### src/rtl/neander_x_pkg.sv
// Shared NEANDER-X definitions: divider FSM states and sizing constants.
package neander_x_pkg;

   typedef enum logic [1:0] {
      DIV_IDLE,
      DIV_RUN,
      DIV_DONE
   } div_state_t;

   localparam int DIV_WIDTH = 8;
   localparam int DIV_CNT_W = $clog2(DIV_WIDTH + 1);

endpackage

### src/rtl/neander_seq_divider.sv
// Sequential restoring divider for the NEANDER-X ALU (DIV/MOD), one quotient bit per cycle.
// Build option NEANDER_DIV_FAST_ZERO_EN: a zero divisor completes immediately instead of iterating.
module neander_seq_divider
   import neander_x_pkg::*;
#(
   parameter int WIDTH = DIV_WIDTH
) (
   input  logic             clk,
   input  logic             reset,
   input  logic             start,
   input  logic [WIDTH-1:0] dividend,
   input  logic [WIDTH-1:0] divisor,
   output logic             busy,
   output logic             done,
   output logic [WIDTH-1:0] div_quotient,
   output logic [WIDTH-1:0] div_remainder,
   output logic             div_by_zero
);

   localparam int CNT_W = $clog2(WIDTH + 1);

   div_state_t       state_q, state_d;
   logic [CNT_W-1:0] cnt_q;
   logic [WIDTH:0]   rem_q;
   logic [WIDTH-1:0] quo_q;
   logic [WIDTH-1:0] dsr_q;

   logic             accept;
   logic             last_iter;
   logic             fast_zero;
   logic [WIDTH+1:0] shifted;
   logic [WIDTH+1:0] trial;
   logic [WIDTH:0]   rem_nxt;
   logic [WIDTH-1:0] quo_nxt;

   // One restoring step; the partial remainder stays below the divisor, so the top bit of shifted is 0
   // and the sign of trial tells whether the subtraction fits.
   always_comb begin
      shifted = {rem_q, quo_q[WIDTH-1]};
      trial   = shifted - {2'b00, dsr_q};
      if (trial[WIDTH+1]) begin
         rem_nxt = shifted[WIDTH:0];
         quo_nxt = {quo_q[WIDTH-2:0], 1'b0};
      end else begin
         rem_nxt = trial[WIDTH:0];
         quo_nxt = {quo_q[WIDTH-2:0], 1'b1};
      end
   end

   always_comb begin
      accept    = start && (state_q == DIV_IDLE || state_q == DIV_DONE);
      last_iter = (cnt_q == CNT_W'(WIDTH - 1));
`ifdef NEANDER_DIV_FAST_ZERO_EN
      fast_zero = accept && (divisor == '0);
`else
      fast_zero = 1'b0;
`endif
      state_d = state_q;
      case (state_q)
         DIV_IDLE, DIV_DONE: begin
            if (accept) state_d = fast_zero ? DIV_DONE : DIV_RUN;
            else        state_d = DIV_IDLE;
         end
         DIV_RUN: if (last_iter) state_d = DIV_DONE;
         default: state_d = DIV_IDLE;
      endcase
   end

   always_ff @(posedge clk) begin
      if (reset) state_q <= DIV_IDLE;
      else       state_q <= state_d;
   end

   // Iteration counter and architecturally visible results
   always_ff @(posedge clk) begin
      if (reset) begin
         cnt_q         <= '0;
         div_quotient  <= '0;
         div_remainder <= '0;
         div_by_zero   <= 1'b0;
      end else if (accept) begin
         cnt_q       <= '0;
         div_by_zero <= (divisor == '0);
         if (fast_zero) begin
            div_quotient  <= '1;
            div_remainder <= dividend;
         end
      end else if (state_q == DIV_RUN) begin
         cnt_q <= cnt_q + 1'b1;
         if (last_iter) begin
            div_quotient  <= quo_nxt;
            div_remainder <= rem_nxt[WIDTH-1:0];
         end
      end
   end

   // Working registers are fully reloaded on every accepted start, so they need no reset
   always_ff @(posedge clk) begin
      if (accept) begin
         quo_q <= dividend;
         dsr_q <= divisor;
         rem_q <= '0;
      end else if (state_q == DIV_RUN) begin
         quo_q <= quo_nxt;
         rem_q <= rem_nxt;
      end
   end

   assign busy = (state_q == DIV_RUN);
   assign done = (state_q == DIV_DONE);

endmodule

### config.mk
export PLATFORM = asap7
export DESIGN_NAME = neander_seq_divider
export DESIGN_NICKNAME = d
export VERILOG_FILES = /design/src/rtl/neander_x_pkg.sv /design/src/rtl/neander_seq_divider.sv
export SDC_FILE = /design/constraint.sdc
export NUM_CORES = 1
export LEC_CHECK = 0
export BUFFER_PORTS_ARGS = -buffer_cell BUFx2_ASAP7_75t_R
export CAP_MARGIN = 5
export CORE_ASPECT_RATIO = 1.25
export CORE_MARGIN = 2
export CORE_UTILIZATION = 35
export CORNER = TC
export CTS_CLUSTER_DIAMETER = 40
export DETAILED_ROUTE_END_ITERATION = 16
export PLACE_DENSITY_LB_ADDON = 0.3
export RECOVER_POWER = 50
export SETUP_SLACK_MARGIN = 15.0
export SLEW_MARGIN = 20
export SYNTH_ARGS = -nofsm -noshare
export SYNTH_HDL_FRONTEND = slang
export SYNTH_SLANG_ARGS = --single-unit
### constraint.sdc
# times in ps, capacitances in fF
create_clock -name clk -period 596 [get_ports clk]
set_input_delay 119.2 -clock clk [delete_from_list [all_inputs] [get_ports clk]]
set_output_delay 119.2 -clock clk [all_outputs]
set_load 10 [all_outputs]
==> results of run 1 <==
power by group:
group,switching [uW],total [uW],internal [uW]
Sequential,17.9,134,116
Combinational,82.8,157,74.4
Clock,32.6,52.7,20.1
metrics by stage:
stage	utilization, %	cells	area (um2)	hold WS [ps]	setup WS, ps
3_5_place_dp	39.6	396	41.2	66.4	201
4_1_cts	40.4	404	42.0	66.4	132
6_report	40.3	404	42.0	65.6	107
2_1_floorplan	-	289	37.4	62.0	241
3_3_place_gp	39.6	396	41.2	66.3	208
5_1_grt	40.3	404	42.0	68.4	92.1
critical path, stage by stage, from the launching register on:
cell and delay [ps]:
DFFHQNx1 90, INVx1 54, NAND2x1 70, INVx1 46
BUFx2 50
cell usage in the layout, fill, tap and decap left out, types with 9 or more instances in the layout:
master     n
AND2x2     9
AO21x1    28
OR3x1     10
AND3x1    13
BUFx2     37
NAND2x1   14
OA211x2   11
AO32x1    10
DFFHQNx1  48
INVx1     47
cells by family (layout without fill, tap and decap cells):
family / Yosys count / count (layout) / share of synthesized area (%)
buffers and inverters: 65 / 96 / 9.67
xor gates and xnor gates: 11 / 11 / 4.76
and+or+nand+nor: 73 / 73 / 18.9
AOI/OAI and AO/OA: 87 / 87 / 27.3
adders and majority gates: 5 / 5 / 1.95
DFF: 48 / 48 / 37.4
registers in the layout, indices dropped and copies added, names as in the netlist:
signal,flops
cnt_q,4
div_by_zero,1
div_quotient,8
div_remainder,8
dsr_q,8
quo_q,8
rem_q,9
state_q,2
cell type report:
cell class,instances,area share (%)
Clock buffer,6,1.49
Clock inverter,2,0.417
Inverter,51,5.52
Multi-Input combinational cell,176,47.0
Sequential cell,48,33.3
Tap cell,84,5.84
Timing Repair Buffer,37,6.43
layer usage:
metal / wire length (um) / track usage [%] / up-vias
M1: - / - / 1061
M4: 37 / 1.00 / 35
M7: 0 / 0 / -
M6: 0 / 0 / 0
M2: 273 / 8.48 / 1426
M5: 38 / 1.99 / 0
M3: 419 / 10.2 / 113
path summary, 6_finish.rpt:
check | slack (ps) | start | to
min reg2reg | 66 | div_remainder[7] | div_remainder[7]
min | 66 | div_remainder[7] | div_remainder[7]
max reg2reg | 214 | dsr_q[0] | div_remainder[0]
max | 107 | state_q[0] | busy
==> results.py, run 1 <==
metrics = {
    "synthesis": {
        "synth-async-reset-ratio_pct": 0,
        "yosysMostFrequentCell": "DFFHQNx1",
        "synth_top_area_share_pct": 37.4,
        "synth_area_leader_cell": "DFFHQNx1",
        "synth_area_leaders": "DFFHQNx1, AO21x1, INVx1, OA211x2, XNOR2x2",
        "ys_types": 42,
        "synth_cells": 289,
        "netlist_top_cells_count": "DFFHQNx1, INVx1, AO21x1",
        "synth_area_per_cell_um2": 0.129,
        "yosys_warnings": 1,
        "synthFlopType": "DFFHQNx1",
        "syn_nets": 309,
        "synth_area_um2": 37.4,
        "synth-seq-area-share_pct": 37.4,
        "ys_ff_latch": 48,
    },
    "global_routing": {
        "grt_use_total_pct": 4.50,
        "gr-total-overflow": 0,
        "grt_max_degree": 25,
        "grt_pass1_vias": 2448,
        "grt_pass1_wl_mm": 1.22,
    },
    "detailed_routing": {
        "drc": 0,
        "viasPerCell": 6.52,
        "num_vias": 2635,
        "dr.pass1.iters": 3,
        "ant_nets": 0,
        "drt_iter0_markers": 91,
        "routedWlPerCell_um": 1.90,
        "routed_wirelength_um": 768,
    },
    "cts": {
        "cts_buffer_depth": 2,
        "cts_sinks": 48,
        "cts_tree": "done",
        "cts-htree-levels": 2,
        "insertion_delay_ps": 59,
        "cts_root_buf": "BUFx4",
        "cts_resized": 0,
        "cts_buffers": 5,
        "hold_buffers": 0,
        "clk_pin_slew_ps": 28,
        "post-cts-setup-buffer-count": 0,
    },
    "floorplanning": {
        "pin_count": 38,
        "dieArea_um2": 206,
        "coreArea_um2": 104,
        "rows": 42,
        "die_h_um": 15.6,
        "die_w_um": 13.2,
        "start_util_pct": 35.9,
    },
    "hold_path": {
        "worstHoldPathCells": 2,
        "hold_class": "reg -> reg",
    },
    "critical_path": {
        "cp_max_fo": 12,
        "crit_path_end_kind": "primary output",
        "ff2ff_path_depth": 9,
        "cp.arrival_ps": 370,
        "start_kind": "register",
        "critPathKind": "reg -> out",
        "crit_required_ps": 477,
    },
    "timing": {
        "rsz0062_at_grt": "false",
        "finalSetupTns_ps": 0,
        "finalCriticalPeriod_ps": 489,
        "relSlewSlack_pct": 39.4,
        "worst_slew_pin_slew_ps": 194,
        "slew_violations": 0,
        "fin_worst_skew_ps": 3.71,
        "finalSetupViolations": 0,
        "fmax_mhz": 2040,
        "finalHoldViolCount": 0,
        "period_share_pct": 82.1,
    },
    "cells_and_area": {
        "n_fill_cell": 548,
        "antenna_cells": 0,
        "nets": 339,
        "drive_gt1_share_pct": 30.9,
        "multi_input_area_um2": 19.7,
        "seqCellArea_um2": 14.0,
        "area_delta_synth_final_pct": 12.3,
    },
    "job": {
        "drv_cap": 0,
    },
    "status": {
        "status": "finished clean",
    },
    "power_and_ir_drop": {
        "p_leak_uw": 0.0343,
        "p_per_area_nw_per_um2": 8200,
        "ir_drop_v": 0.00199,
        "total_power_uw": 344,
    },
    "place": {
        "place_hpwl_um": 600,
        "io_buffer_count": 37,
        "gp_congestion": 0.555,
    },
}
Note: power is estimated with default switching activity, not from simulation.
==> run 2: changes to the inputs <==
- clock period: 596 -> 490 ps (I/O delays scaled with it)
==> run 2 against run 1 <==
  * Clock skew down 0.27 ps
  * Clock power grew 18%
  * Sequential share of layout area decreased by 0.058 points
  * Critical path type unchanged
  * Highest routed layer unchanged
==> results.py, run 2 (same netlist as run 1, synthesis figures left out) <==
metrics = {
    "timing": {
        "finalSetupTns_ps": 0,
        "relSlewSlack_pct": 67.3,
        "worst_slew_pin_slew_ps": 104,
        "finalSetupViolations": 0,
        "finalCriticalPeriod_ps": 443,
        "fin_worst_skew_ps": 3.44,
        "setup_ws_ps": 47.0,
        "rsz0062_at_grt": "false",
        "slew_violations": 0,
        "period_share_pct": 90.4,
        "fmax_mhz": 2260,
        "finalHoldViolCount": 0,
    },
    "global_routing": {
        "grt_max_degree": 18,
        "grt_use_total_pct": 4.47,
        "gr-total-overflow": 0,
        "grt_pass1_wl_mm": 1.20,
        "grt_pass1_vias": 2416,
    },
    "detailed_routing": {
        "ant_nets": 0,
        "routedWlPerCell_um": 1.92,
        "num_vias": 2652,
        "viasPerCell": 6.56,
        "drt_iter0_markers": 92,
        "drc": 0,
        "dr.pass1.iters": 3,
        "routed_wirelength_um": 774,
    },
    "cells_and_area": {
        "largest_reg_flops": 9,
        "nets": 340,
        "stdcell_area_um2": 42.0,
        "final_cell_mix": "DFFHQNx1, INVx1, BUFx2",
        "drive_gt1_share_pct": 31.3,
        "multi_input_area_um2": 19.8,
        "area_delta_synth_final_pct": 12.5,
        "antenna_cells": 0,
        "final_common_cell": "DFFHQNx1",
        "seqCellArea_um2": 14.0,
        "largest_register": "rem_q",
        "n_fill_cell": 517,
    },
    "cts": {
        "cts_root_buf": "BUFx4",
        "cts_sinks": 48,
        "insertion_delay_ps": 59,
        "cts-htree-levels": 2,
        "cts_buffers": 5,
        "clk_pin_slew_ps": 28,
        "hold_buffers": 0,
        "cts_buffer_depth": 2,
        "cts_resized": 0,
        "cts_tree": "done",
        "post-cts-setup-buffer-count": 0,
    },
    "power_and_ir_drop": {
        "p_leak_uw": 0.0345,
        "p_clk_share_pct": 14.9,
        "combPwrFrac_pct": 45.9,
        "internal-power_uw": 256,
        "switching_share_pct": 38.7,
        "seq_power_share_pct": 39.2,
        "p_per_area_nw_per_um2": 9920,
        "p_switching_uw": 161,
        "ir_drop_v": 0.00268,
    },
    "floorplanning": {
        "dieArea_um2": 206,
        "pin_count": 38,
        "start_util_pct": 35.9,
        "coreArea_um2": 104,
        "die_w_um": 13.2,
        "die_h_um": 15.6,
        "rows": 42,
    },
    "critical_path": {
        "crit_path_end_kind": "primary output",
        "cp.arrival_ps": 345,
        "rr_endpoint": "div_remainder[0]",
        "startpoint": "state_q[0]",
        "cpMaxStageDelayCell": "DFFHQNx1",
        "crit_top_cell": "INVx1",
        "cp.depth": 4,
        "slowest_delay_ps": 90,
        "crit_end": "busy",
        "r2r_slack_ps": 109,
        "crit_required_ps": 392,
        "cp_cell_sequence": "INVx1 > NAND2x2 > INVx1 > BUFx2",
        "rr_startpoint": "dsr_q[0]",
        "start_kind": "register",
        "cp_max_fo": 12,
        "cp_top_family": "buffers and inverters",
        "critPathKind": "reg -> out",
        "crit_buf_inv": 3,
        "ff2ff_path_depth": 9,
    },
    "place": {
        "dpl_cell_area_um2": 41.3,
        "pre_cts_slack_ps": 109,
        "io_buffer_count": 37,
        "place_hpwl_um": 606,
        "gp_congestion": 0.554,
    },
    "hold_path": {
        "hold_class": "in -> reg",
    },
    "status": {
        "status": "finished clean",
    },
    "job": {
        "drv_cap": 0,
    },
}
==> run 2: cell types whose count changed in the layout (fill, tap and decap cells not counted) <==
cell     before  now
NAND2x2       0    1
NAND2x1      14   13
BUFx3         0    1
INVx3         3    2
==> run 2: worst min-delay path by stage <==
stage	slack [ps]	from	to	cells past startpoint
final	60	divisor[3]	div_by_zero	3
after global routing	59	divisor[3]	div_by_zero	3
after CTS	59	divisor[3]	div_by_zero	3
after detailed placement	66	div_remainder[3]	div_remainder[3]	2
after global placement	66	div_by_zero	div_by_zero	2
after floorplan	62	rem_q[6]	rem_q[6]	1
==> run 2: area by class of cell <==
class | count | share of cell area (%)
well taps | 84 | 5.83
multi-input cells | 176 | 47.0
clock buffers | 6 | 1.49
flip-flops and latches | 48 | 33.3
inverters | 51 | 5.51
repair buffers | 38 | 6.62
clock inverters | 1 | 0.243
==> run 2: per-stage QoR <==
| stage | total power (uW) | hold slack (ps) | std cells | util, % |
|---|---|---|---|---|
| 2_1_floorplan | 350 | 62.0 | 289 | - |
| 3_3_place_gp | 359 | 66.3 | 397 | 39.7 |
| 4_1_cts | 418 | 59.1 | 404 | 40.4 |
| 6_report | 417 | 60.4 | 404 | 40.4 |
| 5_1_grt | 431 | 58.7 | 404 | 40.4 |
| 3_5_place_dp | 359 | 66.0 | 397 | 39.7 |
==> run 2: tightest hold or removal path, stage by stage <==
cell	delay (ps)
BUFx2	15
OA33x2	17
INVx1	6
==> run 2: layer usage <==
layer | track usage [%] | part of all wire [%] | wire, um
M5 | 2.17 | 5.3 | 41
M3 | 10.1 | 54 | 419
M4 | 1.18 | 5.4 | 42
M2 | 8.13 | 35 | 271
M6 | 0 | 0 | 0
M7 | 0 | 0 | 0
==> run 2: power by group through the flow <==
stage | logic [uW] | clock network, uW | registers [uW]
finish | 192 | 62.1 | 163
global route | 200 | 66.5 | 165
floorplan | 187 | 0 | 163
detailed placement | 191 | 0 | 168
global placement | 191 | 0 | 168
CTS | 191 | 63.1 | 163
==> run 3: changes to the inputs <==
- CORE_ASPECT_RATIO: 1.25 -> 0.75
==> run 3 against run 2 <==
  * Setup slack got worse by 2.2 ps
  * Hold slack improved by 2.7 ps
  * Sequential cell count unchanged
  * Global-route usage is essentially flat
  * Wire length down 3.6%
  * First-iteration DRC count shrank 16%
  * Clock-buffer cell count fell by 1
  * Sequential share of layout area grew 0.65 points
  * Clock skew barely moved
  * Die area rose by 0.17%
  * Fmax decreased by 0.50%
  * Final area fell by 1.9%
  * Critical path type unchanged
  * Largest power group unchanged
  * Highest routed layer unchanged
==> results.py, run 3 (same netlist as run 1, synthesis figures left out) <==
metrics = {
    "detailed_routing": {
        "ant_nets": 0,
        "routedWlPerCell_um": 1.95,
        "routed_wirelength_um": 746,
        "drc": 0,
        "drt_iter0_markers": 77,
        "viasPerCell": 6.88,
        "dr.pass1.iters": 2,
        "num_vias": 2630,
    },
    "critical_path": {
        "cp_max_fo": 12,
        "rr_startpoint": "dsr_q[0]",
        "start_kind": "register",
        "critPathKind": "reg -> out",
        "r2r_slack_ps": 108,
        "rr_endpoint": "div_remainder[0]",
        "ff2ff_path_depth": 9,
        "crit_path_end_kind": "primary output",
        "crit_required_ps": 392,
        "cp.arrival_ps": 347,
    },
    "timing": {
        "finalSetupTns_ps": 0,
        "period_share_pct": 90.9,
        "finalSetupViolations": 0,
        "fmax_mhz": 2250,
        "slew_violations": 0,
        "fin_worst_skew_ps": 3.45,
        "finalCriticalPeriod_ps": 445,
        "holdWs_ps": 63.1,
        "relSlewSlack_pct": 35.8,
        "worst_slew_pin_slew_ps": 206,
        "rsz0062_at_grt": "false",
        "finalHoldViolCount": 0,
    },
    "cells_and_area": {
        "largest_register": "rem_q",
        "nets": 340,
        "multi_input_area_um2": 19.8,
        "finalNonFillerCells": 382,
        "area_delta_synth_final_pct": 10.3,
        "final_common_cell": "DFFHQNx1",
        "final_cell_mix": "DFFHQNx1, INVx1, BUFx2",
        "stdcell_area_um2": 41.2,
        "antenna_cells": 0,
        "n_fill_cell": 508,
        "seqCellArea_um2": 14.0,
        "fin_util_pct": 40.2,
        "drive_gt1_share_pct": 30.8,
        "largest_reg_flops": 9,
    },
    "global_routing": {
        "gr-total-overflow": 0,
        "grt_max_degree": 25,
        "grt_use_total_pct": 4.42,
        "grt_pass1_wl_mm": 1.17,
        "grt_pass1_vias": 2334,
    },
    "floorplanning": {
        "pin_count": 38,
        "die_w_um": 15.9,
        "start_util_pct": 36.4,
        "die_h_um": 13.0,
        "dieArea_um2": 206,
        "coreArea_um2": 103,
        "rows": 32,
    },
    "cts": {
        "hold_buffers": 0,
        "clk_pin_slew_ps": 24,
        "cts_sinks": 48,
        "cts_resized": 0,
        "cts-htree-levels": 2,
        "cts_buffers": 5,
        "cts_root_buf": "BUFx4",
        "cts_buffer_depth": 2,
        "cts_tree": "done",
        "post-cts-setup-buffer-count": 0,
        "insertion_delay_ps": 57,
    },
    "place": {
        "io_buffer_count": 37,
        "dpl_cell_area_um2": 40.7,
        "place_hpwl_um": 584,
        "dp.cells": 377,
        "gp_congestion": 0.552,
    },
    "hold_path": {
        "worstHoldPathCells": 3,
        "hold_end": "div_by_zero",
        "hp-start": "divisor[3]",
        "hold_class": "in -> reg",
    },
    "power_and_ir_drop": {
        "p_leak_uw": 0.0343,
        "p_per_area_nw_per_um2": 9840,
        "ir_drop_v": 0.00234,
    },
    "job": {
        "drv_cap": 0,
    },
    "status": {
        "status": "finished clean",
    },
}
## run 3: stage by stage
stage | setup WS, ps | power, uW
2_1_floorplan | 135 | 350
3_3_place_gp | 112 | 358
3_5_place_dp | 108 | 359
4_1_cts | 42.3 | 407
5_1_grt | 23.2 | 421
6_report | 44.8 | 406
## run 3: report_power, final
group | leakage (uW) | internal (uW) | total [uW] | switching, uW
clock network | 0.000597 | 18.7 | 51.4 | 32.7
registers | 0.0107 | 142 | 163 | 21.8
logic | 0.0229 | 90.6 | 191 | 100
total | 0.0343 | 251 | 406 | 155
## run 3: cell type report
type	count	share of cell area [%]
Inverter	51	5.62
Multi-Input combinational cell	176	47.9
Sequential cell	48	33.9
Tap cell	64	4.52
Timing Repair Buffer	38	6.75
Clock buffer	5	1.24
## run 3: critical path, stage by stage (launching register included)
cell and delay, ps:
DFFHQNx1 87, INVx1 56, NAND2x2 52, INVx1 43, BUFx2 48
## run 3: how the worst max path moves through the flow
stage                    start        to  slack (ps)
floorplan             dsr_q[0]  rem_q[0]         135
global placement    state_q[0]      busy         112
detailed placement  state_q[0]      busy         108
CTS                 state_q[0]      busy          42
global route        state_q[0]      busy          23
finish              state_q[0]      busy          45
## run 3: metal layers
metal | GRT usage (%) | up-vias | routed length (um) | share of wire (%)
M1 | - | 1061 | - | -
M2 | 11.8 | 1408 | 361 | 48
M3 | 6.73 | 139 | 285 | 38
M4 | 2.05 | 22 | 78 | 10
M5 | 1.26 | 0 | 21 | 2.8
M6 | 0 | 0 | 0 | 0
M7 | 0 | - | 0 | 0
